<file path="src/rtl/mis_stim_gen.sv">
// mis_stim_gen -- stimulus and capture for one NOR2 multiple-input-switching
// delay chain.
//
// A run starts with both chain inputs (A, B) at the opposite of the launch
// level. They stay there for a settle period. Then one input makes the lead
// edge and the other makes the trail edge, a programmable number of cycles
// later. Both edges go in the same direction. Latency is counted from the
// cycle the lead edge appears on the outputs. Counting stops when the
// resynchronised chain output leaves the level it had at the end of settle.
//
// Ports
//   clk_i          clock, all logic on the rising edge
//   rst_i          synchronous reset, active-high; aborts a run with no done
//   start_i        1-cycle run request, sampled only while idle
//   cfg_rise_i     1: edges 0->1, 0: edges 1->0            (latched on start)
//   cfg_b_first_i  1: B leads and A trails, 0: A leads     (latched on start)
//   cfg_skew_i     cycles from lead to trail edge, 0 = same cycle (latched)
//   to_a_o/to_b_o  registered drives to chain inputs A and B
//   dut_out_i      chain output, asynchronous to clk_i
//   busy_o         high from the accepted start through the done cycle
//   done_o         1-cycle pulse at the end of a run
//   timeout_o      valid with done_o: no response before the counter saturated
//   lat_o          response latency in cycles; changes only when done_o rises
module mis_stim_gen #(
  parameter int SKEW_W = 8,
  parameter int TMO_W  = 12,
  parameter int SETTLE = 16
) (
  input  logic              clk_i,
  input  logic              rst_i,
  input  logic              start_i,
  input  logic              cfg_rise_i,
  input  logic              cfg_b_first_i,
  input  logic [SKEW_W-1:0] cfg_skew_i,
  output logic              to_a_o,
  output logic              to_b_o,
  input  logic              dut_out_i,
  output logic              busy_o,
  output logic              done_o,
  output logic              timeout_o,
  output logic [TMO_W-1:0]  lat_o
);

  localparam int                SET_W    = (SETTLE > 1) ? $clog2(SETTLE) : 1;
  localparam logic [SET_W-1:0]  SET_LAST = SET_W'(SETTLE - 1);
  localparam logic [TMO_W-1:0]  CNT_MAX  = '1;

  typedef enum logic [2:0] {
    S_IDLE, S_SETTLE, S_LAUNCH, S_WAIT_SKEW, S_WAIT_RESP, S_DONE
  } state_e;

  state_e              state_q, state_d;
  logic                rise_q, rise_d;
  logic                bfirst_q, bfirst_d;
  logic [SKEW_W-1:0]   skew_q, skew_d;
  logic                to_a_q, to_a_d;
  logic                to_b_q, to_b_d;
  logic                busy_q, busy_d;
  logic                timeout_q, timeout_d;
  logic [TMO_W-1:0]    lat_q, lat_d;
  logic [TMO_W-1:0]    cnt_q, cnt_d;
  logic [TMO_W-1:0]    hit_q, hit_d;     // latency of a response seen before the trail edge
  logic                got_q, got_d;
  logic [SKEW_W-1:0]   sk_q, sk_d;       // separate skew counter so cnt_q may saturate
  logic [SET_W-1:0]    set_q, set_d;
  logic                ref_q, ref_d;     // settled chain output level before launch
  logic                s1_q, s2_q;       // two-flop synchroniser for dut_out_i

  logic                launch_lead;
  logic                launch_trail;
  logic                resp;
  logic [TMO_W-1:0]    cnt_inc;

  assign resp    = (s2_q != ref_q);
  assign cnt_inc = (cnt_q == CNT_MAX) ? cnt_q : cnt_q + TMO_W'(1);

  // NOTE: the synchroniser flops get reset along with everything else. This
  // keeps the first settle reference deterministic.
  always_ff @(posedge clk_i) begin
    if (rst_i) begin
      s1_q <= 1'b0;
      s2_q <= 1'b0;
    end else begin
      s1_q <= dut_out_i;
      s2_q <= s1_q;
    end
  end

  // NOTE: reset is synchronous, so it lives inside the clocked branch and
  // takes priority over every next-state value, start_i included.
  // All state updates are non-blocking.
  always_ff @(posedge clk_i) begin
    if (rst_i) begin
      state_q   <= S_IDLE;
      rise_q    <= 1'b0;
      bfirst_q  <= 1'b0;
      skew_q    <= '0;
      to_a_q    <= 1'b0;
      to_b_q    <= 1'b0;
      busy_q    <= 1'b0;
      timeout_q <= 1'b0;
      lat_q     <= '0;
      cnt_q     <= '0;
      hit_q     <= '0;
      got_q     <= 1'b0;
      sk_q      <= '0;
      set_q     <= '0;
      ref_q     <= 1'b0;
    end else begin
      state_q   <= state_d;
      rise_q    <= rise_d;
      bfirst_q  <= bfirst_d;
      skew_q    <= skew_d;
      to_a_q    <= to_a_d;
      to_b_q    <= to_b_d;
      busy_q    <= busy_d;
      timeout_q <= timeout_d;
      lat_q     <= lat_d;
      cnt_q     <= cnt_d;
      hit_q     <= hit_d;
      got_q     <= got_d;
      sk_q      <= sk_d;
      set_q     <= set_d;
      ref_q     <= ref_d;
    end
  end

  // NOTE: every variable gets a hold/default value first, so no path can
  // infer a latch. Blocking assignments are used here, so a later line can
  // read a value written earlier in the same pass (got_d, hit_d).
  always_comb begin
    state_d      = state_q;
    rise_d       = rise_q;
    bfirst_d     = bfirst_q;
    skew_d       = skew_q;
    to_a_d       = to_a_q;
    to_b_d       = to_b_q;
    busy_d       = busy_q;
    timeout_d    = timeout_q;
    lat_d        = lat_q;
    cnt_d        = cnt_q;
    hit_d        = hit_q;
    got_d        = got_q;
    sk_d         = sk_q;
    set_d        = set_q;
    ref_d        = ref_q;
    launch_lead  = 1'b0;
    launch_trail = 1'b0;

    case (state_q)
      S_IDLE: begin
        if (start_i) begin
          rise_d    = cfg_rise_i;
          bfirst_d  = cfg_b_first_i;
          skew_d    = cfg_skew_i;
          busy_d    = 1'b1;
          timeout_d = 1'b0;
          to_a_d    = ~cfg_rise_i;
          to_b_d    = ~cfg_rise_i;
          set_d     = '0;
          state_d   = S_SETTLE;
        end
      end
      S_SETTLE: begin
        set_d = set_q + SET_W'(1);
        if (set_q == SET_LAST) begin
          ref_d   = s2_q;
          state_d = S_LAUNCH;
        end
      end
      S_LAUNCH: begin
        launch_lead = 1'b1;
        cnt_d       = '0;
        got_d       = 1'b0;
        sk_d        = '0;
        if (skew_q == '0) begin
          launch_trail = 1'b1;
          state_d      = S_WAIT_RESP;
        end else begin
          state_d      = S_WAIT_SKEW;
        end
      end
      S_WAIT_SKEW: begin
        cnt_d = cnt_inc;
        sk_d  = sk_q + SKEW_W'(1);
        if (resp && !got_q) begin
          hit_d = cnt_q;
          got_d = 1'b1;
        end
        // Register the trail drive one cycle early so the edge lands exactly
        // skew cycles after the lead edge.
        if (sk_q == skew_q - SKEW_W'(1)) begin
          launch_trail = 1'b1;
          if (got_d) begin
            lat_d   = hit_d;
            state_d = S_DONE;
          end else begin
            state_d = S_WAIT_RESP;
          end
        end
      end
      S_WAIT_RESP: begin
        cnt_d = cnt_inc;
        if (resp) begin
          lat_d   = cnt_q;
          state_d = S_DONE;
        end else if (cnt_q == CNT_MAX) begin
          lat_d     = CNT_MAX;
          timeout_d = 1'b1;
          state_d   = S_DONE;
        end
      end
      S_DONE: begin
        busy_d  = 1'b0;
        state_d = S_IDLE;
      end
      default: state_d = S_IDLE;
    endcase

    if (launch_lead) begin
      if (bfirst_q) to_b_d = rise_q;
      else          to_a_d = rise_q;
    end
    if (launch_trail) begin
      if (bfirst_q) to_a_d = rise_q;
      else          to_b_d = rise_q;
    end
  end

  assign to_a_o    = to_a_q;
  assign to_b_o    = to_b_q;
  assign busy_o    = busy_q;
  assign done_o    = (state_q == S_DONE);
  assign timeout_o = timeout_q;
  assign lat_o     = lat_q;

endmodule

</file>
<file path="config.mk">
export PLATFORM = ihp-sg13g2
export DESIGN_NAME = mis_stim_gen
export DESIGN_NICKNAME = d
export VERILOG_FILES = /design/src/rtl/mis_stim_gen.sv
export SDC_FILE = /design/constraint.sdc
export NUM_CORES = 1
export LEC_CHECK = 0
export ABC_AREA = 1
export BUFFER_PORTS_ARGS = -buffer_cell sg13g2_buf_4
export CAP_MARGIN = 20
export CORE_MARGIN = 22
export CORE_UTILIZATION = 55
export DETAILED_ROUTE_END_ITERATION = 7
export PLACE_DENSITY = 0.72
export SETUP_SLACK_MARGIN = 0.1
export SYNTH_ARGS = -nofsm -noshare
export SYNTH_HDL_FRONTEND = slang
export SYNTH_SLANG_ARGS = --single-unit
</file>
<file path="constraint.sdc">
create_clock -name clk_i -period 1.61 [get_ports clk_i]
set_input_delay 0.0805 -clock clk_i [delete_from_list [all_inputs] [get_ports clk_i]]
set_output_delay 0.0805 -clock clk_i [all_outputs]
set_load 0.005 [all_outputs]
</file>
**Yosys cells after proc, flatten, opt, wreduce, memory -nomap -nowiden**

Index checks and enable logic that the tools add are counted.

- Eq/ne operators: 17
- Add/sub/neg operators: 4
- Reduce and logical (&&, ||, !) cells: 19
- Bitwise gates (word level): 1
- Multiplexer cells: 44

Operators by type and width:

| operator | number |
|---|---|
| two-way mux 12 bit | 6 |
| one-hot mux 12 bit (2 select lines) | 2 |
| two-way mux 1 bit | 22 |
| two-way mux 3 bit | 6 |
| one-hot mux 8 bit (2 select lines) | 1 |
| one-hot mux 3 bit (5 select lines) | 1 |
| != test 2 bit, second input constant | 7 |
| adder 12 x 1 -> 12 bit, second input constant | 1 |
| == test 12 bit, second input constant | 1 |
| AND reduction 4 bit | 3 |
| nonzero test 2 bit | 6 |
| AND reduction 2 bit | 5 |
| adder 8 x 1 -> 8 bit, second input constant | 1 |
| == test 8 bit | 1 |
| logical NOT 8 bit | 1 |
| one-hot mux 1 bit (2 select lines) | 4 |
| one-hot mux 4 bit (2 select lines) | 1 |
| subtractor 8 x 1 -> 8 bit, second input constant | 1 |
| == test 3 x 2 -> 1 bit, second input constant | 2 |
| == test 3 bit, second input constant | 2 |
| adder 4 x 1 -> 4 bit, second input constant | 1 |
| == test 4 bit, second input constant | 1 |
| two-way mux 4 bit | 1 |
| == test 3 x 1 -> 1 bit, second input constant | 1 |
| 7 further kinds | 7 |

- Register bits: 69
- Logic and storage cells: 102
- Input port bits: 14

**Longest topological paths before layout**

Gate-level depths: netlist (run 1).

- Depth after elaboration: 7
- Depth in mapped cells: 16
- Mapped depth without buffers: 15

**Least setup slack after synthesis (run 1)**

OpenSTA, ideal clock, no wires.

- Path type: register -> register
- Start point: reg skew_q[0]
- End point: reg lat_q[10], in the netlist lat_o[10]
- Arrival: 1273 ps
- Clock period less this slack: 1399 ps
- Stages on the path, launching flop included: 14
- Data required time: 1484 ps
- Path buffers: 1
- Setup time: 126 ps
- Path slack: 211 ps
- Path through: dfrbpq_1 > nor2_2 > nand4_1 > nor2_2 > nand3_1 > nand2_1 > xnor2_1 > nand2_1 > nand2_2 > nand2_2 > nor2_2 > buf_8 > nand2_2 > a21oi_1

- Cells in the longest elaborated chain, start to end: 4

Ends and longest elaborated chain:

| element | line | text |
|---|---|---|
| start: declaration | 55 | `logic [SKEW_W-1:0] skew_q, skew_d;` |
| start signal: assignment | 113 | `skew_q <= skew_d;` |
| subtractor 8 x 1 -> 8 bit | 192 | `if (sk_q == skew_q - SKEW_W'(1)) begin` |
| == test 8 bit | 192 |  |
| != test 2 bit (no line) | -- |  |
| AND reduction 4 bit (no line) | -- |  |
| end signal: assignment | 118 | `lat_q <= lat_d;` |
| end: declaration | 60 | `logic [TMO_W-1:0] lat_q, lat_d;` |

No other way between the ends.
A chain may end at the register's enable or synchronous reset.

**Worst setup path after layout (run 1)**

- Start point: reg skew_q[1]
- End point: reg lat_q[2], in the netlist lat_o[2]

The elaborated chain is that of the path after synthesis.

==> results of run 1 <==
==> metal layers <==
metal	wire length, µm	vias to the layer above	GRT usage [%]
Metal1	-	1868	-
Metal2	7400	1504	21.2
Metal3	4760	109	10.4
Metal4	620	0	0.194
Metal5	0	-	0
==> repair_timing <==
action,4_1_cts,5_1_grt
gates resized for setup,16,16
endpoints found under the setup margin,20,24
pin swaps,11,10
setup buffers,11,6
hold buffers,11,0
hold endpoints to repair,14,0
==> state kept, by name, summed over array words and instances (netlist names), 3 cells and up <==
register / cells
hit_q: 12
cnt_q: 12
sk_q: 8
lat_o: 12
set_q: 4
skew_q: 8
state_q: 3
==> worst reg2reg max path, stage delays in order, from the launching register on <==
cell and delay (ns):
dfrbpq_2 0.20, nor2_2 0.10, buf_1 0.10, nand2_1 0.09, nand2_1 0.05, nand2_1 0.07
xnor2_1 0.08, nand2_1 0.06, nor2_1 0.06, nand2_1 0.08, nor2_2 0.09, nand2_2 0.07
nand2_2 0.05, nand2_2 0.07, buf_8 0.10, buf_16 0.08, o21ai_1 0.11, a21oi_2 0.08
==> cells in the final DEF, fill, tap and decap left out, drive strengths merged, types with 9 or more instances in the layout <==
| master | netlist | final |
|---|---|---|
| buf | 18 | 101 |
| a21oi | 74 | 74 |
| nand2 | 72 | 72 |
| tiehi | 1 | 69 |
| dfrbpq | 69 | 69 |
| inv | 56 | 67 |
| nor2 | 65 | 65 |
| o21ai | 50 | 50 |
| nor3 | 15 | 15 |
| nand3 | 13 | 13 |
| dlygate4sd3 | 0 | 11 |
| nor2b | 9 | 9 |
==> power by group <==
group          internal, mW  switching (mW)
clock                 0.769           0.494
sequential             2.57          0.0826
combinational         0.430           0.626
==> path summary, 6_finish.rpt <==
| kind | startpoint | end | slack (ns) | cells past startpoint |
|---|---|---|---|---|
| worst max-delay path | skew_q[1]$_SDFFE_PP0P_ | lat_o[2]$_SDFFE_PP0P_ | -0.05 | 17 |
| worst min-delay path | cfg_rise_i | rise_q$_SDFFE_PP0P_ | 0.01 | 3 |
| worst max register to register | skew_q[1]$_SDFFE_PP0P_ | lat_o[2]$_SDFFE_PP0P_ | -0.05 | 17 |
| worst min register to register | s1_q$_SDFF_PP0_ | s2_q$_SDFF_PP0_ | 0.26 | 1 |
==> kinds of logic (layout without fill, tap and decap cells) <==
family / count (synthesis) / after routing
simple gates: 185 / 185
compound gates: 132 / 132
buf+inv: 74 / 179
flops: 69 / 69
xor+xnor: 6 / 6
other cells: 1 / 69
==> layout make-up <==
| cell class | instances | area share, % |
|---|---|---|
| sequential | 69 | 39.1 |
| multi-input combinational | 323 | 33.4 |
| timing repair buffer | 95 | 12.8 |
| tie | 69 | 5.79 |
| clock buffer | 17 | 4.53 |
| inverter | 56 | 3.61 |
| clock inverter | 11 | 0.692 |
==> impl_metrics.json, run 1 <==
{
  "cts_tree": "built",
  "netlist_top_cells_count": "a21oi_1 (74), dfrbpq_1 (69), nand2_1 (60), nor2_1 (60), inv_1 (56)",
  "ant_nets": 0,
  "crit_path_start_kind": "flip-flop",
  "hold_class": "input pin to flip-flop",
  "routed_wl_um": 12800,
  "cp_top_family": "simple AND/OR/NAND/NOR gates",
  "synth-seq-cells": 69,
  "fmax_ghz": 0.604,
  "num_tap_cells": 0,
  "critical_path_arrival_ns": 1.87,
  "die_w_um": 154,
  "synthXorXnorAreaFrac_pct": 1.31,
  "synth_ff_type": "dfrbpq_1",
  "clock-sinks": 69,
  "synth_comb_area_leader": "simple AND/OR/NAND/NOR gates",
  "io_buffers": 30,
  "dp_cells": 584,
  "nets": 645,
  "synthDistinctLibCells": 22,
  "final_core_util_pct": 74.7,
  "syn_area_per_cell_um2": 14.2,
  "drt_iter0_drc": 235,
  "num_rows": 28,
  "critPathSlowestCell": "dfrbpq_2",
  "syn_to_final_growth_pct": 30.1,
  "synth_most_common_cell": "a21oi_1",
  "fin_ws_ns": -0.0454,
  "period_needed_ns": 1.66,
  "stdcell_count": 640,
  "firstDrtPassIters": 4,
  "hold_viol": 0,
  "grt_pass1_wl_um": 20600,
  "cts_buffer_depth": 2,
  "fillers": 540,
  "cpPeakStageDelay_ns": 0.20,
  "clock_latency_ns": 0.34,
  "syn_area_um2": 6650,
  "endpoint_kind": "flip-flop",
  "dieArea_um2": 23700,
  "fin_skew_ns": 0.00656,
  "coreArea_um2": 11600,
  "num_vias": 3481,
  "grt_max_degree": 17,
  "gp_congestion": 0.491,
  "total_power_mw": 4.97,
  "fin_crit_sh_pct": 103,
  "dpl_cell_area_um2": 7730,
  "cts_htree_levels": 4,
  "drc": 0,
  "root_buffer": "buf_4",
  "multi_input_area_um2": 2890,
  "rsz0062_at_grt": "yes",
  "dp_hpwl_um": 9390,
  "clk_pin_slew_ns": 0.03,
  "synth.area.mux_share_pct": 0,
  "yosysTopAreaCell": "dfrbpq_1",
  "cts_buffers": 17,
  "status": "finished with violations",
  "n_antenna_cell": 0,
  "ys_top_cells_by_area": "dfrbpq_1 (51%), a21oi_1 (10%), o21ai_1 (6.8%)",
  "wl_per_cell_um": 20.0,
  "initial_core_util_pct": 57.4,
  "drive_gt1_share_pct": 15.2,
  "worst_pin_slew_ns": 0.286,
  "seq_area_um2": 3390,
  "violations": "fanout limit, setup timing",
  "syn_inst": 467,
  "ios": 31,
  "synth.yosys.seq_area_share_pct": 50.8,
  "p_per_area_nw_per_um2": 575,
  "maxCapViolCount": 0,
  "synth.yosys.warnings": 1,
  "drv_slew": 0,
  "slew_headroom_pct": 88.6,
  "crit_fanout": 7,
  "worstPathBufferInverterCount": 3,
  "synth-simple-area-share_pct": 22.6,
  "cp_cell_sequence": "nor2_2, buf_1, nand2_1, nand2_1, nand2_1, xnor2_1, nand2_1, nor2_1, nand2_1, nor2_2, nand2_2, nand2_2, nand2_2, buf_8, buf_16, o21ai_1, a21oi_2",
  "setup-tns-final_ns": -0.349,
  "antenna_found_initial": 0,
  "synth-compound-area-share_pct": 18.3,
  "stdcell_area_um2": 8650,
  "hold_slack_ns": 0.0126,
  "die_height_um": 154,
  "synth_top_area_share_pct": 50.8,
  "vias_per_cell": 5.44,
  "place_ws_ns": 0.0124,
  "ir_drop_uv": 6530,
  "crit_type": "flip-flop to flip-flop",
  "worst_path_most_repeated_cell": "nand2_1",
  "p_leak_nw": 234,
  "setup_violations": 12,
  "track_usage_pct": 7.63,
  "overflow": 0,
  "fanout_violations": 1,
  "worst_ep_required_time_ns": 1.82,
  "first_global_vias": 3447
}
No activity file was read; power rests on OpenSTA's default activity.
==> inputs of run 2 (changes only) <==
--- a/config.mk
+++ b/config.mk
@@ -8,6 +8,7 @@
 export ABC_AREA = 1
 export BUFFER_PORTS_ARGS = -buffer_cell sg13g2_buf_4
 export CAP_MARGIN = 20
+export CORE_ASPECT_RATIO = 2
 export CORE_MARGIN = 22
 export CORE_UTILIZATION = 55
 export DETAILED_ROUTE_END_ITERATION = 7
==> run 2 against run 1 <==
The run ends with fanout limit unresolved. Non-clock buffer count rose by 2. Sequential power about the same. Largest power group unchanged. Largest cell class unchanged. Wire length grew 2.8%. Global-route usage increased by 0.32 points. Highest routed layer unchanged. Worst setup slack better by 0.10 ns. Utilization increased by 2.0 points.
==> impl_metrics.json, run 2 (synthesized netlist as in run 1, its figures left out) <==
{
  "dpl_cell_area_um2": 7790,
  "worst-r2r-setup-slack_ns": 0.05,
  "drive_gt1_share_pct": 14.0,
  "die_w_um": 122,
  "grt_max_degree": 17,
  "cts_tree": "built",
  "routed_wl_um": 13100,
  "cp_cell_sequence": "inv_1, nand4_1, buf_2, nor2_2, nand2_1, nand2_1, nand2_1, xnor2_1, nand2_2, nand2_2, nand2_2, buf_8, buf_8, o21ai_1, a21oi_2",
  "overflow": 0,
  "status": "finished with violations",
  "crit_type": "flip-flop to flip-flop",
  "clock-sinks": 69,
  "drt_iter0_drc": 188,
  "clock_latency_ns": 0.30,
  "r2r_cells": 15,
  "hold_viol": 0,
  "period_needed_ns": 1.56,
  "track_usage_pct": 7.95,
  "nets": 647,
  "cts_buffers": 17,
  "dp_cells": 592,
  "num_tap_cells": 0,
  "stdcell_area_um2": 8960,
  "final_core_util_pct": 76.7,
  "fillers": 539,
  "clk_pin_slew_ns": 0.03,
  "hp-start": "start_i",
  "worst-path-stages": 15,
  "crit_path_start_kind": "flip-flop",
  "cp_top_family": "simple AND/OR/NAND/NOR gates",
  "grt_pass1_wl_um": 20800,
  "slew_headroom_pct": 92.7,
  "num_rows": 40,
  "seq_area_um2": 3390,
  "coreArea_um2": 11700,
  "cts_htree_levels": 4,
  "dieArea_um2": 24300,
  "first_global_vias": 3329,
  "crit_fanout": 7,
  "num_vias": 3522,
  "stdcell_count": 642,
  "r2r-start": "skew_q[2]$_SDFFE_PP0P_",
  "io_buffers": 30,
  "total_power_mw": 5.77,
  "endpoint_kind": "flip-flop",
  "worst_ep_required_time_ns": 1.78,
  "maxCapViolCount": 0,
  "ios": 31,
  "fanout_violations": 1,
  "drc": 0,
  "wl_metal2_um": 8280,
  "dp_hpwl_um": 10100,
  "hold_path_depth": 3,
  "hold_end": "busy_o$_SDFFE_PP0P_",
  "setup-tns-final_ns": 0,
  "setup_violations": 0,
  "root_buffer": "buf_8",
  "initial_core_util_pct": 56.9,
  "antenna_found_initial": 0,
  "layout_common_cells": "a21oi_1 (69), tiehi (69), inv_1 (67)",
  "fin_crit_sh_pct": 96.6,
  "vias_per_cell": 5.49,
  "fin_skew_ns": 0.00766,
  "p_leak_nw": 225,
  "hold_class": "input pin to flip-flop",
  "p_per_area_nw_per_um2": 644,
  "routed-wl-metal4_um": 761,
  "rsz0062_at_grt": "yes",
  "n_antenna_cell": 0,
  "die_height_um": 200,
  "cpPeakStageDelay_ns": 0.18,
  "wl_per_cell_um": 20.5,
  "firstDrtPassIters": 4,
  "r2r_end": "lat_o[0]$_SDFFE_PP0P_",
  "ant_nets": 0,
  "multi_input_area_um2": 2870,
  "syn_to_final_growth_pct": 34.8,
  "gp_congestion": 0.469,
  "fmax_ghz": 0.643,
  "worst_pin_slew_ns": 0.184,
  "critical_path_arrival_ns": 1.73,
  "critPathSlowestCell": "dfrbpq_1",
  "wl_metal3_um": 4100,
  "cts_buffer_depth": 2,
  "violations": "fanout limit",
  "drv_slew": 0,
  "worstPathBufferInverterCount": 4,
  "ir_drop_uv": 4480
}
## run 2: per-layer routing
layer / track usage (%) / up-vias / share of wire [%]
Metal2: 25.1 / 1540 / 63
Metal3: 8.64 / 114 / 31
Metal4: 0 / 0 / 5.8
Metal1: - / 1868 / -
Metal5: 0 / - / 0
## run 2: worst reg2reg max path, stage delays in order (launching register included)
cell and delay (ns):
dfrbpq_1 0.18, inv_1 0.09, nand4_1 0.13, buf_2 0.12, nor2_2 0.05, nand2_1 0.08, nand2_1 0.04, nand2_1 0.06
xnor2_1 0.13, nand2_2 0.08, nand2_2 0.05, nand2_2 0.08, buf_8 0.09, buf_8 0.08, o21ai_1 0.11, a21oi_2 0.08
## run 2: how the worst max path moves through the flow
stage | to | startpoint | slack [ns]
after floorplan | lat_o[10]$_SDFFE_PP0P_ | skew_q[0]$_SDFFE_PP0P_ | 0.21
after global placement | lat_o[11]$_SDFFE_PP0P_ | skew_q[1]$_SDFFE_PP0P_ | 0.05
after detailed placement | lat_o[2]$_SDFFE_PP0P_ | skew_q[1]$_SDFFE_PP0P_ | 0.01
after CTS | lat_o[7]$_SDFFE_PP0P_ | skew_q[1]$_SDFFE_PP0P_ | 0.08
after global routing | state_q[0]$_SDFFE_PP0P_ | skew_q[0]$_SDFFE_PP0P_ | -0.10
final | lat_o[0]$_SDFFE_PP0P_ | skew_q[2]$_SDFFE_PP0P_ | 0.05
## run 2: layout make-up
type	count	share of cell area (%)
multi-input combinational	323	32.1
clock buffer	17	8.36
timing repair buffer	97	12.1
tie	69	5.59
sequential	69	37.8
clock inverter	11	0.668
inverter	56	3.40
## run 2: repair_timing
action | CTS | global route
cloned | 0 | 0
endpoints found under the setup margin | 12 | 27
setup buffers | 8 | 4
resized for setup | 10 | 12
endpoints found under the hold margin | 13 | 0
hold buffers | 10 | 0
pin swaps | 10 | 11
## run 2: stage by stage
step                hold WS [ns]  worst slack (ns)
floorplan                  0.171             0.211
global placement           0.235            0.0490
detailed placement         0.235            0.0102
CTS                       0.0210            0.0786
global route              0.0317            -0.104
finish                    0.0377            0.0546
## run 2: power by group
group	internal, mW	total, mW	switching, mW
Sequential	2.57	2.65	0.0776
Clock	1.51	2.12	0.618
Combinational	0.398	0.998	0.600
